`src/rtl/multi_grant_arbiter.sv`:
```
// rtl/multi_grant_arbiter.sv - registered K-of-M grant selector (top-down, bottom-up, round-robin).
// Optional perf counters grant_cnt/stall_cnt are built when ARB_PERF_CNT_EN is defined.
module multi_grant_arbiter #(
  parameter int M = 16,
  parameter int K = 2,
  parameter int N = $clog2(M)
) (
  input  logic           clk,
  input  logic           rst_n,
  input  logic [M-1:0]   req,
  input  logic [1:0]     mode,
  input  logic           flush,
  input  logic           out_ready,
  output logic           out_valid,
  output logic [K-1:0]   grant_valid,
  output logic [K*N-1:0] grant_idx,
  output logic [M-1:0]   grant_onehot,
`ifdef ARB_PERF_CNT_EN
  output logic [31:0]    grant_cnt,
  output logic [31:0]    stall_cnt,
`endif
  output logic [N-1:0]   rr_ptr
);

  logic           advance;
  logic [K-1:0]   sel_valid;
  logic [K*N-1:0] sel_idx;
  logic [M-1:0]   sel_onehot;
  logic           any_sel;
  logic [N-1:0]   next_ptr;

  assign advance = !out_valid || out_ready;

  // Walk the M positions in priority order; each position is visited exactly once.
  always_comb begin
    int cnt;
    int p;
    int last;
    logic [N-1:0] pos;
    sel_valid  = '0;
    sel_idx    = '0;
    sel_onehot = '0;
    cnt        = 0;
    last       = 0;
    p          = 0;
    pos        = '0;
    for (int o = 0; o < M; o++) begin
      if (mode == 2'b00) begin
        p = M - 1 - o;
      end else if (mode == 2'b01) begin
        p = o;
      end else begin
        p = int'(rr_ptr) + o;
        if (p >= M) p = p - M;
      end
      pos = p[N-1:0];
      if (req[pos] && cnt < K) begin
        for (int j = 0; j < K; j++) begin
          if (j == cnt) begin
            sel_valid[j]        = 1'b1;
            sel_idx[j*N +: N]   = pos;
          end
        end
        sel_onehot[pos] = 1'b1;
        last            = p;
        cnt             = cnt + 1;
      end
    end
    any_sel  = (cnt > 0);
    // Explicit wrap keeps the pointer below M for non-power-of-2 M.
    next_ptr = (last >= M - 1) ? '0 : N'(last + 1);
  end

  always_ff @(posedge clk or negedge rst_n) begin
    if (!rst_n) begin
      out_valid    <= 1'b0;
      grant_valid  <= '0;
      grant_idx    <= '0;
      grant_onehot <= '0;
      rr_ptr       <= '0;
    end else if (flush) begin
      out_valid    <= 1'b0;
      grant_valid  <= '0;
      grant_idx    <= '0;
      grant_onehot <= '0;
      rr_ptr       <= '0;
    end else if (advance) begin
      out_valid    <= any_sel;
      grant_valid  <= sel_valid;
      grant_idx    <= sel_idx;
      grant_onehot <= sel_onehot;
      if (mode[1] && any_sel) rr_ptr <= next_ptr;
    end
  end

`ifdef ARB_PERF_CNT_EN
  logic [31:0] grant_pop;

  always_comb begin
    grant_pop = '0;
    for (int j = 0; j < K; j++) grant_pop = grant_pop + {31'b0, grant_valid[j]};
  end

  always_ff @(posedge clk or negedge rst_n) begin
    if (!rst_n) begin
      grant_cnt <= '0;
      stall_cnt <= '0;
    end else if (flush) begin
      grant_cnt <= '0;
      stall_cnt <= '0;
    end else begin
      if (out_valid && out_ready)  grant_cnt <= grant_cnt + grant_pop;
      if (out_valid && !out_ready) stall_cnt <= stall_cnt + 32'd1;
    end
  end
`endif

endmodule

```
`config.mk`:
```
export PLATFORM = asap7
export DESIGN_NAME = multi_grant_arbiter
export DESIGN_NICKNAME = d
export VERILOG_FILES = /design/src/rtl/multi_grant_arbiter.sv
export SDC_FILE = /design/constraint.sdc
export NUM_CORES = 1
export LEC_CHECK = 0
export ABC_AREA = 1
export BUFFER_PORTS_ARGS = -buffer_cell BUFx2_ASAP7_75t_R
export CELL_PAD_IN_SITES_DETAIL_PLACEMENT = 0
export CELL_PAD_IN_SITES_GLOBAL_PLACEMENT = 1
export CORE_MARGIN = 1
export CORE_UTILIZATION = 49
export CORNER = WC
export DETAILED_ROUTE_END_ITERATION = 10
export PLACE_DENSITY_LB_ADDON = 0.2
export SYNTH_ARGS = -nofsm -noshare
export SYNTH_HDL_FRONTEND = slang
export SYNTH_SLANG_ARGS = --single-unit
```
`constraint.sdc`:
```
# times in ps, capacitances in fF
create_clock -name clk -period 2080 [get_ports clk]
set_clock_uncertainty 5 [all_clocks]
set_input_delay 208 -clock clk [delete_from_list [all_inputs] [get_ports clk]]
set_output_delay 208 -clock clk [all_outputs]
set_load 2 [all_outputs]
```
==> results.json, run 1 <==
{
  "drtIter0Drc": 397,
  "crit_arrival_ps": 1989,
  "drv_cap": 0,
  "top_usage_layer": "M2",
  "yosysSeqAreaShare": 0.09116,
  "grtUsagem2": 0.3436,
  "fp.dieH_um": 17.96,
  "ys_top_cells_by_count": "182 x NAND2x1, 130 x INVx1, 115 x OAI21x1",
  "overflow": 0,
  "async_flop_share": 1.000,
  "hold_end": "grant_onehot[12]",
  "r2r_slack_ps": 255,
  "dr_total_vias": 11275,
  "drive_above_1_share": 0.2407,
  "rsz0062_at_grt": "no",
  "fin_area_um2": 129.2,
  "finalSetupViolCount": 0,
  "die_w_um": 17.96,
  "timing.rr.start": "rr_ptr[0]",
  "cp-start-kind": "input port",
  "synth_area_um2": 124.7,
  "initial_core_util": 0.5018,
  "postLayoutCoreUtil": 0.5198,
  "clockBufferDepth": 2,
  "first_pass_iters": 4,
  "use_m4": 0.02802,
  "grt_pass1_wl_mm": 5.527,
  "ctsResizeCount": 0,
  "tns_ps": 0,
  "hold_violations": 0,
  "cts.sink_count": 30,
  "min_path_cells": 1,
  "cts_inserted_buffers": 5,
  "cts_tree": "built",
  "rr_worst_depth": 32,
  "area_growth_pct": 3.600,
  "hold_buffers": 0,
  "io-pin-count": 53,
  "slowest_stage": "INVx2",
  "fin_ws_ps": 134.4,
  "slew_violations": 0,
  "yosys.cell_count.top_type": "NAND2x1",
  "holdCritStartpoint": "grant_onehot[12]",
  "ys_ff_latch": 30,
  "run_status": "finished clean",
  "ctsHtreeMaxLevel": 2,
  "grt_pass1_vias": 9760,
  "wire_per_inst_um": 2.763,
  "syn_avg_cell_area_um2": 0.1063,
  "fin_crit_ps": 1946,
  "antenna_cells": 0,
  "critPathMaxFanout": 19,
  "synth_area_leaders": "NAND2x1 13%, OAI21x1 11%, DFFASRHQNx1 9.1%",
  "cts-root-buf": "BUFx4",
  "gr-usage-all-layers": 0.1345,
  "timing.slew.headroom": 0.3279,
  "reg2reg_to": "rr_ptr[3]",
  "path_class": "in2reg",
  "cp_common_cell": "OAI21x1",
  "ant_nets": 0,
  "clock_latency_ps": 79,
  "place_congestion": 0.6321,
  "finalNetCount": 1230,
  "p_per_area_mw_per_mm2": 2853,
  "ys_types": 43,
  "yosysTopAreaCellShare": 0.1276,
  "cp_slowest_stage_delay_ps": 109,
  "io_buffers": 52,
  "post-cts-setup-buffers": 0,
  "grt_max_degree": 31,
  "viasPerCell": 8.509,
  "synthCells": 1173,
  "fp-row-count": 58,
  "nFillCells": 1476,
  "required_ps": 2124,
  "placed_area_um2": 128.4,
  "tightestPinTransition_ps": 215.1,
  "route.detailed.drc": 0,
  "pre_cts_ws_ps": 77.48,
  "yosys_warnings": 1,
  "design.die.area_um2": 322.4,
  "hp-class": "reg2reg",
  "end_kind": "register",
  "fin_crit_sh": 0.9354,
  "yosysTopAreaCell": "NAND2x1",
  "core_um2": 248.6,
  "clkSlewWorstSetupHoldPaths_ps": 31,
  "ys.flop_type": "DFFASRHQNx1",
  "irDropWorstVdd_mv": 1.529,
  "cellLeakagePower_nw": 1252,
  "fmax_ghz": 0.5140,
  "wl_mm": 3.661,
  "grt_use_m3": 0.2599,
  "dp_hpwl_mm": 2.904
}
==> cells in the final DEF, fill, tap and decap left out, types with 7 or more instances in the layout <==
cell         instances
TIEHIx1             30
NOR2x2              12
NOR2x1             108
AND2x2              34
BUFx2               73
AO32x1              11
DFFASRHQNx1         30
INVx1              129
AND3x1              33
OA211x2             82
OR3x1               12
NAND3x1             26
AO221x1             32
AOI221x1             8
NAND2x1            182
AOI21x1             78
INVx2               15
OR5x1                7
OA21x2              28
AOI22x1             12
AO21x1              57
NAND2x2             17
OAI21x1            115
OAI22x1             24
==> metrics by stage <==
stage	hold WS (ps)	total power [W]	std cells
2_1_floorplan	74.56	0.0003176	1202
3_3_place_gp	78.29	0.0003552	1317
3_5_place_dp	78.28	0.0003556	1317
4_1_cts	78.43	0.0003655	1325
5_1_grt	80.22	0.0003839	1325
6_report	77.65	0.0003687	1325
==> final cells by class <==
class	count	area (um2)	area share
clock buffer	6	0.6853	0.005302
clock inverter	2	0.1458	0.001128
inverter	148	6.809	0.05269
multi-input combinational	918	100.0	0.7740
sequential	30	11.37	0.08800
tap	116	3.383	0.02617
tie	30	1.312	0.01015
timing repair buffer	75	5.497	0.04253
==> flip-flops by register name, summed over array words and instances, names as in the netlist <==
| register | count |
|---|---|
| grant_onehot | 16 |
| grant_idx | 8 |
| grant_valid | 2 |
| rr_ptr | 4 |
==> how the worst max path moves through the flow <==
stage / slack, ps / depth (start not counted) / endpoint / startpoint
after detailed placement: 77 / 34 / rr_ptr[3] / mode[1]
after floorplan: 489 / 35 / grant_onehot[11] / mode[1]
after CTS: 166 / 34 / rr_ptr[3] / mode[1]
after global placement: 107 / 34 / rr_ptr[3] / mode[1]
after global routing: 65 / 34 / rr_ptr[3] / mode[1]
final: 134 / 34 / rr_ptr[3] / mode[1]
==> per-layer routing <==
layer  vias to the layer above  wire [um]
M5                           0         76
M4                          78        504
M2                        6085       1382
M3                         971       1697
M1                        4141          -
M7                           -          0
M6                           0          0
==> worst max-delay path: cells and delay by family <==
| family | cells | cell delay, ps |
|---|---|---|
| AO/OA/AOI/OAI | 12 | 478 |
| XOR/XNOR | 3 | 174 |
| buffers and inverters | 6 | 334 |
| AND/OR/NAND/NOR | 13 | 767 |
==> report_power, final <==
part	total, W	internal [W]	switching (W)
clock network	0.00000963	0.00000495	0.00000467
logic	0.000339	0.000128	0.000210
registers	0.0000199	0.0000164	0.00000350
total	0.000369	0.000149	0.000218
==> kinds of logic after synthesis <==
kind of cell	synth area share
other	0.0003506
xor gates and xnor gates	0.01064
AOI/OAI and AO/OA	0.4358
DFF	0.09116
buffers and inverters	0.1066
adders and majority gates	0.002104
and+or+nand+nor	0.3533
Note: power is estimated with default switching activity, not from simulation.
==> run 2, diff against run 1 <==
==> constraint.sdc (replaced) <==
# times in ps, capacitances in fF
create_clock -name clk -period 2080 [get_ports clk]
set_clock_uncertainty 5 [all_clocks]
set_input_delay 416 -clock clk [delete_from_list [all_inputs] [get_ports clk]]
set_output_delay 416 -clock clk [all_outputs]
set_load 2 [all_outputs]
==> results.json, run 2 (synthesis gave the netlist of run 1 again) <==
{
  "design.die.area_um2": 322.4,
  "cts_tree": "built",
  "holdCritStartpoint": "grant_onehot[0]",
  "finalNetCount": 1242,
  "reg2reg_to": "rr_ptr[3]",
  "wire_per_inst_um": 2.737,
  "r2r_slack_ps": 361,
  "top_regs": "grant_onehot (16), grant_idx (8), rr_ptr (4)",
  "first_pass_iters": 4,
  "rsz0062_at_grt": "no",
  "fp-row-count": 58,
  "layout_commonest_cell": "NAND2x1",
  "io-pin-count": 53,
  "rr_worst_depth": 32,
  "fin_crit_sh": 0.9662,
  "timing.slew.headroom": 0.2152,
  "hp-class": "reg2reg",
  "drtIter0Drc": 375,
  "fmax_ghz": 0.4976,
  "fin_ws_ps": 70.31,
  "cts_inserted_buffers": 5,
  "fin_crit_ps": 2010,
  "dp_hpwl_mm": 2.940,
  "die_w_um": 17.96,
  "critPathMaxFanout": 25,
  "irDropWorstVdd_mv": 1.664,
  "route.detailed.drc": 0,
  "cp_slowest_stage_delay_ps": 82,
  "top_register": "grant_onehot",
  "drv_cap": 0,
  "cts-root-buf": "BUFx4",
  "overflow": 0,
  "ant_nets": 0,
  "end_kind": "register",
  "wl_mm": 3.660,
  "viasPerCell": 8.500,
  "fp.dieH_um": 17.96,
  "ctsHtreeMaxLevel": 2,
  "largest_reg_flops": 16,
  "area_growth_pct": 4.453,
  "required_ps": 2123,
  "cp-start-kind": "input port",
  "grt_pass1_wl_mm": 5.539,
  "hold_end": "grant_onehot[0]",
  "run_status": "finished clean",
  "finalSetupViolCount": 0,
  "clockBufferDepth": 2,
  "min_path_cells": 1,
  "final_cell_mix": "182 x NAND2x1, 129 x INVx1, 115 x OAI21x1",
  "cp_common_cell": "OAI21x1",
  "grt_max_degree": 31,
  "gr-usage-all-layers": 0.1339,
  "timing.rr.start": "rr_ptr[0]",
  "clock_latency_ps": 78,
  "cts.sink_count": 30,
  "crit_arrival_ps": 2052,
  "path_class": "in2reg",
  "cellLeakagePower_nw": 1274,
  "clkSlewWorstSetupHoldPaths_ps": 32,
  "antenna_cells": 0,
  "drive_above_1_share": 0.2482,
  "core_um2": 248.6,
  "pre_cts_ws_ps": -48.57,
  "slowest_stage": "BUFx5",
  "io_buffers": 52,
  "postLayoutCoreUtil": 0.5241,
  "place_congestion": 0.6309,
  "dr_total_vias": 11365,
  "nFillCells": 1537,
  "hold_violations": 0,
  "initial_core_util": 0.5018,
  "p_per_area_mw_per_mm2": 2860,
  "hold_buffers": 0,
  "slew_violations": 0,
  "tightestPinTransition_ps": 251.1,
  "grt_pass1_vias": 9840
}
-- run 2: cell types whose count changed in the layout (fill, tap and decap cells not counted) --
cell / delta
BUFx10: +1
BUFx2: +12
BUFx3: -1
BUFx5: +1
INVx2: -1
INVx3: -1
INVx4: +1
-- run 2: what timing repair did --
action / 4_1_cts / 5_1_grt
endpoints found under the setup margin: 0 / 19
gates resized for setup: 0 / 1
setup buffers: 0 / 2
-- run 2: through the flow --
step                hold WS [ps]  instance area (um2)  total power (W)  cells  setup TNS [ps]
finish                     77.37                130.3        0.0003726   1337               0
global route               79.97                130.3        0.0003879   1337               0
CTS                        78.34                130.1        0.0003688   1335               0
floorplan                  74.56                126.0        0.0003176   1202               0
global placement           78.17                129.2        0.0003565   1327          -15.01
detailed placement         78.52                129.2        0.0003571   1327          -546.9
-- run 2: layer usage --
metal	wire length, um	vias to the layer above	track usage	share of wire
M3	1732	922	0.2634	0.47
M2	1389	6198	0.3429	0.38
M6	0	2	0	0
M4	480	76	0.02656	0.13
M7	1	-	0.0007018	0.00027
M1	-	4165	-	-
M5	56	2	0.01580	0.015
-- run 2: area by class of cell --
type | count | area (um2) | area share
clock buffer | 7 | 0.8894 | 0.006826
clock inverter | 1 | 0.08748 | 0.0006714
inverter | 148 | 6.823 | 0.05237
multi-input combinational | 918 | 100.0 | 0.7677
sequential | 30 | 11.37 | 0.08728
tap | 116 | 3.383 | 0.02596
tie | 30 | 1.312 | 0.01007
timing repair buffer | 87 | 6.401 | 0.04912
-- run 2: how the worst max path moves through the flow --
| stage | from | end | slack (ps) |
|---|---|---|---|
| floorplan | mode[1] | grant_onehot[11] | 281 |
| global placement | mode[1] | rr_ptr[3] | -14 |
| detailed placement | mode[1] | rr_ptr[3] | -49 |
| CTS | mode[1] | rr_ptr[3] | 39 |
| global route | mode[1] | rr_ptr[3] | 0.2 |
| finish | mode[1] | rr_ptr[3] | 70 |
-- run 2: critical path: cells and delay by family --
family	cells	cell delay (ps)
buffers and inverters	4	245
AOI/OAI and AO/OA	15	651
xor gates and xnor gates	2	104
and+or+nand+nor	12	616
-- run 2: where the power goes --
group | switching [W] | total [W] | leakage (nW) | internal [W]
registers | 0.00000351 | 0.0000199 | 59.5 | 0.0000164
clock network | 0.00000481 | 0.0000112 | 17.2 | 0.00000640
logic | 0.000211 | 0.000341 | 1200 | 0.000129
total | 0.000220 | 0.000373 | 1270 | 0.000152
==> run 3, diff against run 2 <==
--- a/config.mk
+++ b/config.mk
@@ -7,10 +7,10 @@
 export LEC_CHECK = 0
 export ABC_AREA = 1
 export BUFFER_PORTS_ARGS = -buffer_cell BUFx2_ASAP7_75t_R
-export CELL_PAD_IN_SITES_DETAIL_PLACEMENT = 0
-export CELL_PAD_IN_SITES_GLOBAL_PLACEMENT = 1
+export CELL_PAD_IN_SITES_DETAIL_PLACEMENT = 1
+export CELL_PAD_IN_SITES_GLOBAL_PLACEMENT = 2
 export CORE_MARGIN = 1
-export CORE_UTILIZATION = 49
+export CORE_UTILIZATION = 40
 export CORNER = WC
 export DETAILED_ROUTE_END_ITERATION = 10
 export PLACE_DENSITY_LB_ADDON = 0.2
==> results.json, run 3 (synthesis gave the netlist of run 1 again) <==
{
  "run_status": "finished clean",
  "hp-class": "reg2reg",
  "wl_mm": 4.081,
  "p_int_w": 0.0001523,
  "first_pass_iters": 6,
  "ctsHtreeMaxLevel": 2,
  "grt_pass1_vias": 10218,
  "ant_nets": 0,
  "place_congestion": 0.6422,
  "path_class": "in2reg",
  "tightestPinTransition_ps": 220.5,
  "top_register": "grant_onehot",
  "clockPowerShare": 0.029,
  "hold_violations": 0,
  "wire_per_inst_um": 3.016,
  "holdCritStartpoint": "grant_onehot[1]",
  "rsz0062_at_grt": "no",
  "cts.sink_count": 30,
  "grt_pass1_wl_mm": 6.101,
  "switching_share": 0.5920,
  "die_w_um": 19.66,
  "largest_reg_flops": 16,
  "required_ps": 2123,
  "p_comb_frac": 0.918,
  "cp_common_cell": "NAND2x2",
  "area_growth_pct": 4.921,
  "overflow": 0,
  "dr_total_vias": 11498,
  "drv_cap": 0,
  "post-place-cells": 1343,
  "dp_hpwl_mm": 3.293,
  "clkSlewWorstSetupHoldPaths_ps": 31,
  "fmax_ghz": 0.5043,
  "grt_max_degree": 31,
  "crit_start": "mode[1]",
  "fp-row-count": 65,
  "cts_inserted_buffers": 5,
  "end_kind": "register",
  "gr-usage-all-layers": 0.1262,
  "critPathMaxFanout": 17,
  "cellLeakagePower_nw": 1275,
  "antenna_cells": 0,
  "cts_tree": "built",
  "core_um2": 309.0,
  "cp-start-kind": "input port",
  "timing.slew.headroom": 0.3110,
  "fin_crit_ps": 1983,
  "finalNonFillerCells": 1353,
  "io-pin-count": 53,
  "p_total_w": 0.0003763,
  "crit_arrival_ps": 2026,
  "clock_latency_ps": 78,
  "design.die.area_um2": 386.5,
  "initial_core_util": 0.4038,
  "final_cell_mix": "182 x NAND2x1, 129 x INVx1, 115 x OAI21x1",
  "timing.hold.ws_ps": 77.82,
  "postLayoutCoreUtil": 0.4236,
  "cts-root-buf": "BUFx4",
  "slew_violations": 0,
  "drive_above_1_share": 0.2494,
  "fp.dieH_um": 19.66,
  "slowest_stage": "BUFx2",
  "cp_slowest_stage_delay_ps": 77,
  "viasPerCell": 8.498,
  "clockBufferDepth": 2,
  "top_regs": "grant_onehot (16), grant_idx (8), rr_ptr (4)",
  "finalSetupViolCount": 0,
  "power_frac_seq": 0.053,
  "irDropWorstVdd_mv": 0.9650,
  "finalNetCount": 1244,
  "p_per_area_mw_per_mm2": 2875,
  "route.detailed.drc": 0,
  "p_sw_w": 0.0002228,
  "fin_crit_sh": 0.9533,
  "timing.rr.start": "rr_ptr[0]",
  "hold_buffers": 0,
  "r2r_slack_ps": 372,
  "layout_commonest_cell": "NAND2x1",
  "io_buffers": 52,
  "drtIter0Drc": 312
}
run 3: path summary, 6_finish.rpt:
path | endpoint | cells after the start
setup / recovery | rr_ptr[3] | 35
hold / removal | grant_onehot[1] | 1
max in group asynchronous | grant_idx[7] | 1
setup reg to reg | rr_ptr[3] | 32
min in group asynchronous | grant_onehot[8] | 1
hold reg to reg | grant_onehot[1] | 1
run 3: stage by stage:
stage | instance area [um2] | TNS, ps | setup WS [ps]
2_1_floorplan | 126.0 | 0 | 280.7
3_3_place_gp | 129.7 | 0 | 19.50
3_5_place_dp | 129.7 | -16.68 | -15.44
4_1_cts | 130.7 | 0 | 73.60
5_1_grt | 130.9 | 0 | 34.19
6_report | 130.9 | 0 | 97.13
run 3: power by group through the flow:
stage	Clock, W	Combinational [W]	Sequential (W)
after detailed placement	0	0.000342	0.0000202
after global placement	0	0.000341	0.0000202
final	0.0000111	0.000345	0.0000199
after CTS	0.0000112	0.000342	0.0000200
after floorplan	0	0.000299	0.0000188
after global routing	0.0000118	0.000360	0.0000203
run 3: cell type report:
class,count,area [um2]
tie,30,1.312
tap,130,3.791
multi-input combinational,918,100.0
clock inverter,1,0.08748
clock buffer,7,0.8894
inverter,148,6.823
sequential,30,11.37
timing repair buffer,89,6.576
fill,2210,178.1
run 3: critical path, delay by kind of cell:
kind	cells	cell delay, ps
buf+inv	5	274
xor+xnor	3	166
simple gates	14	631
compound gates	13	512
run 3: what timing repair did:
item | 4_1_cts | 5_1_grt
gates resized for setup | 0 | 1
setup buffers | 0 | 2
hold endpoints to repair | 0 | 0
setup endpoints to repair | 0 | 2
run 3: per-layer routing:
layer / wire length, um / part of all wire / GRT usage
M6: 0 / 0 / 0
M4: 400 / 0.098 / 0.02012
M5: 60 / 0.015 / 0.01489
M2: 1691 / 0.41 / 0.3224
M3: 1929 / 0.47 / 0.2514
M7: 0 / 0 / 0
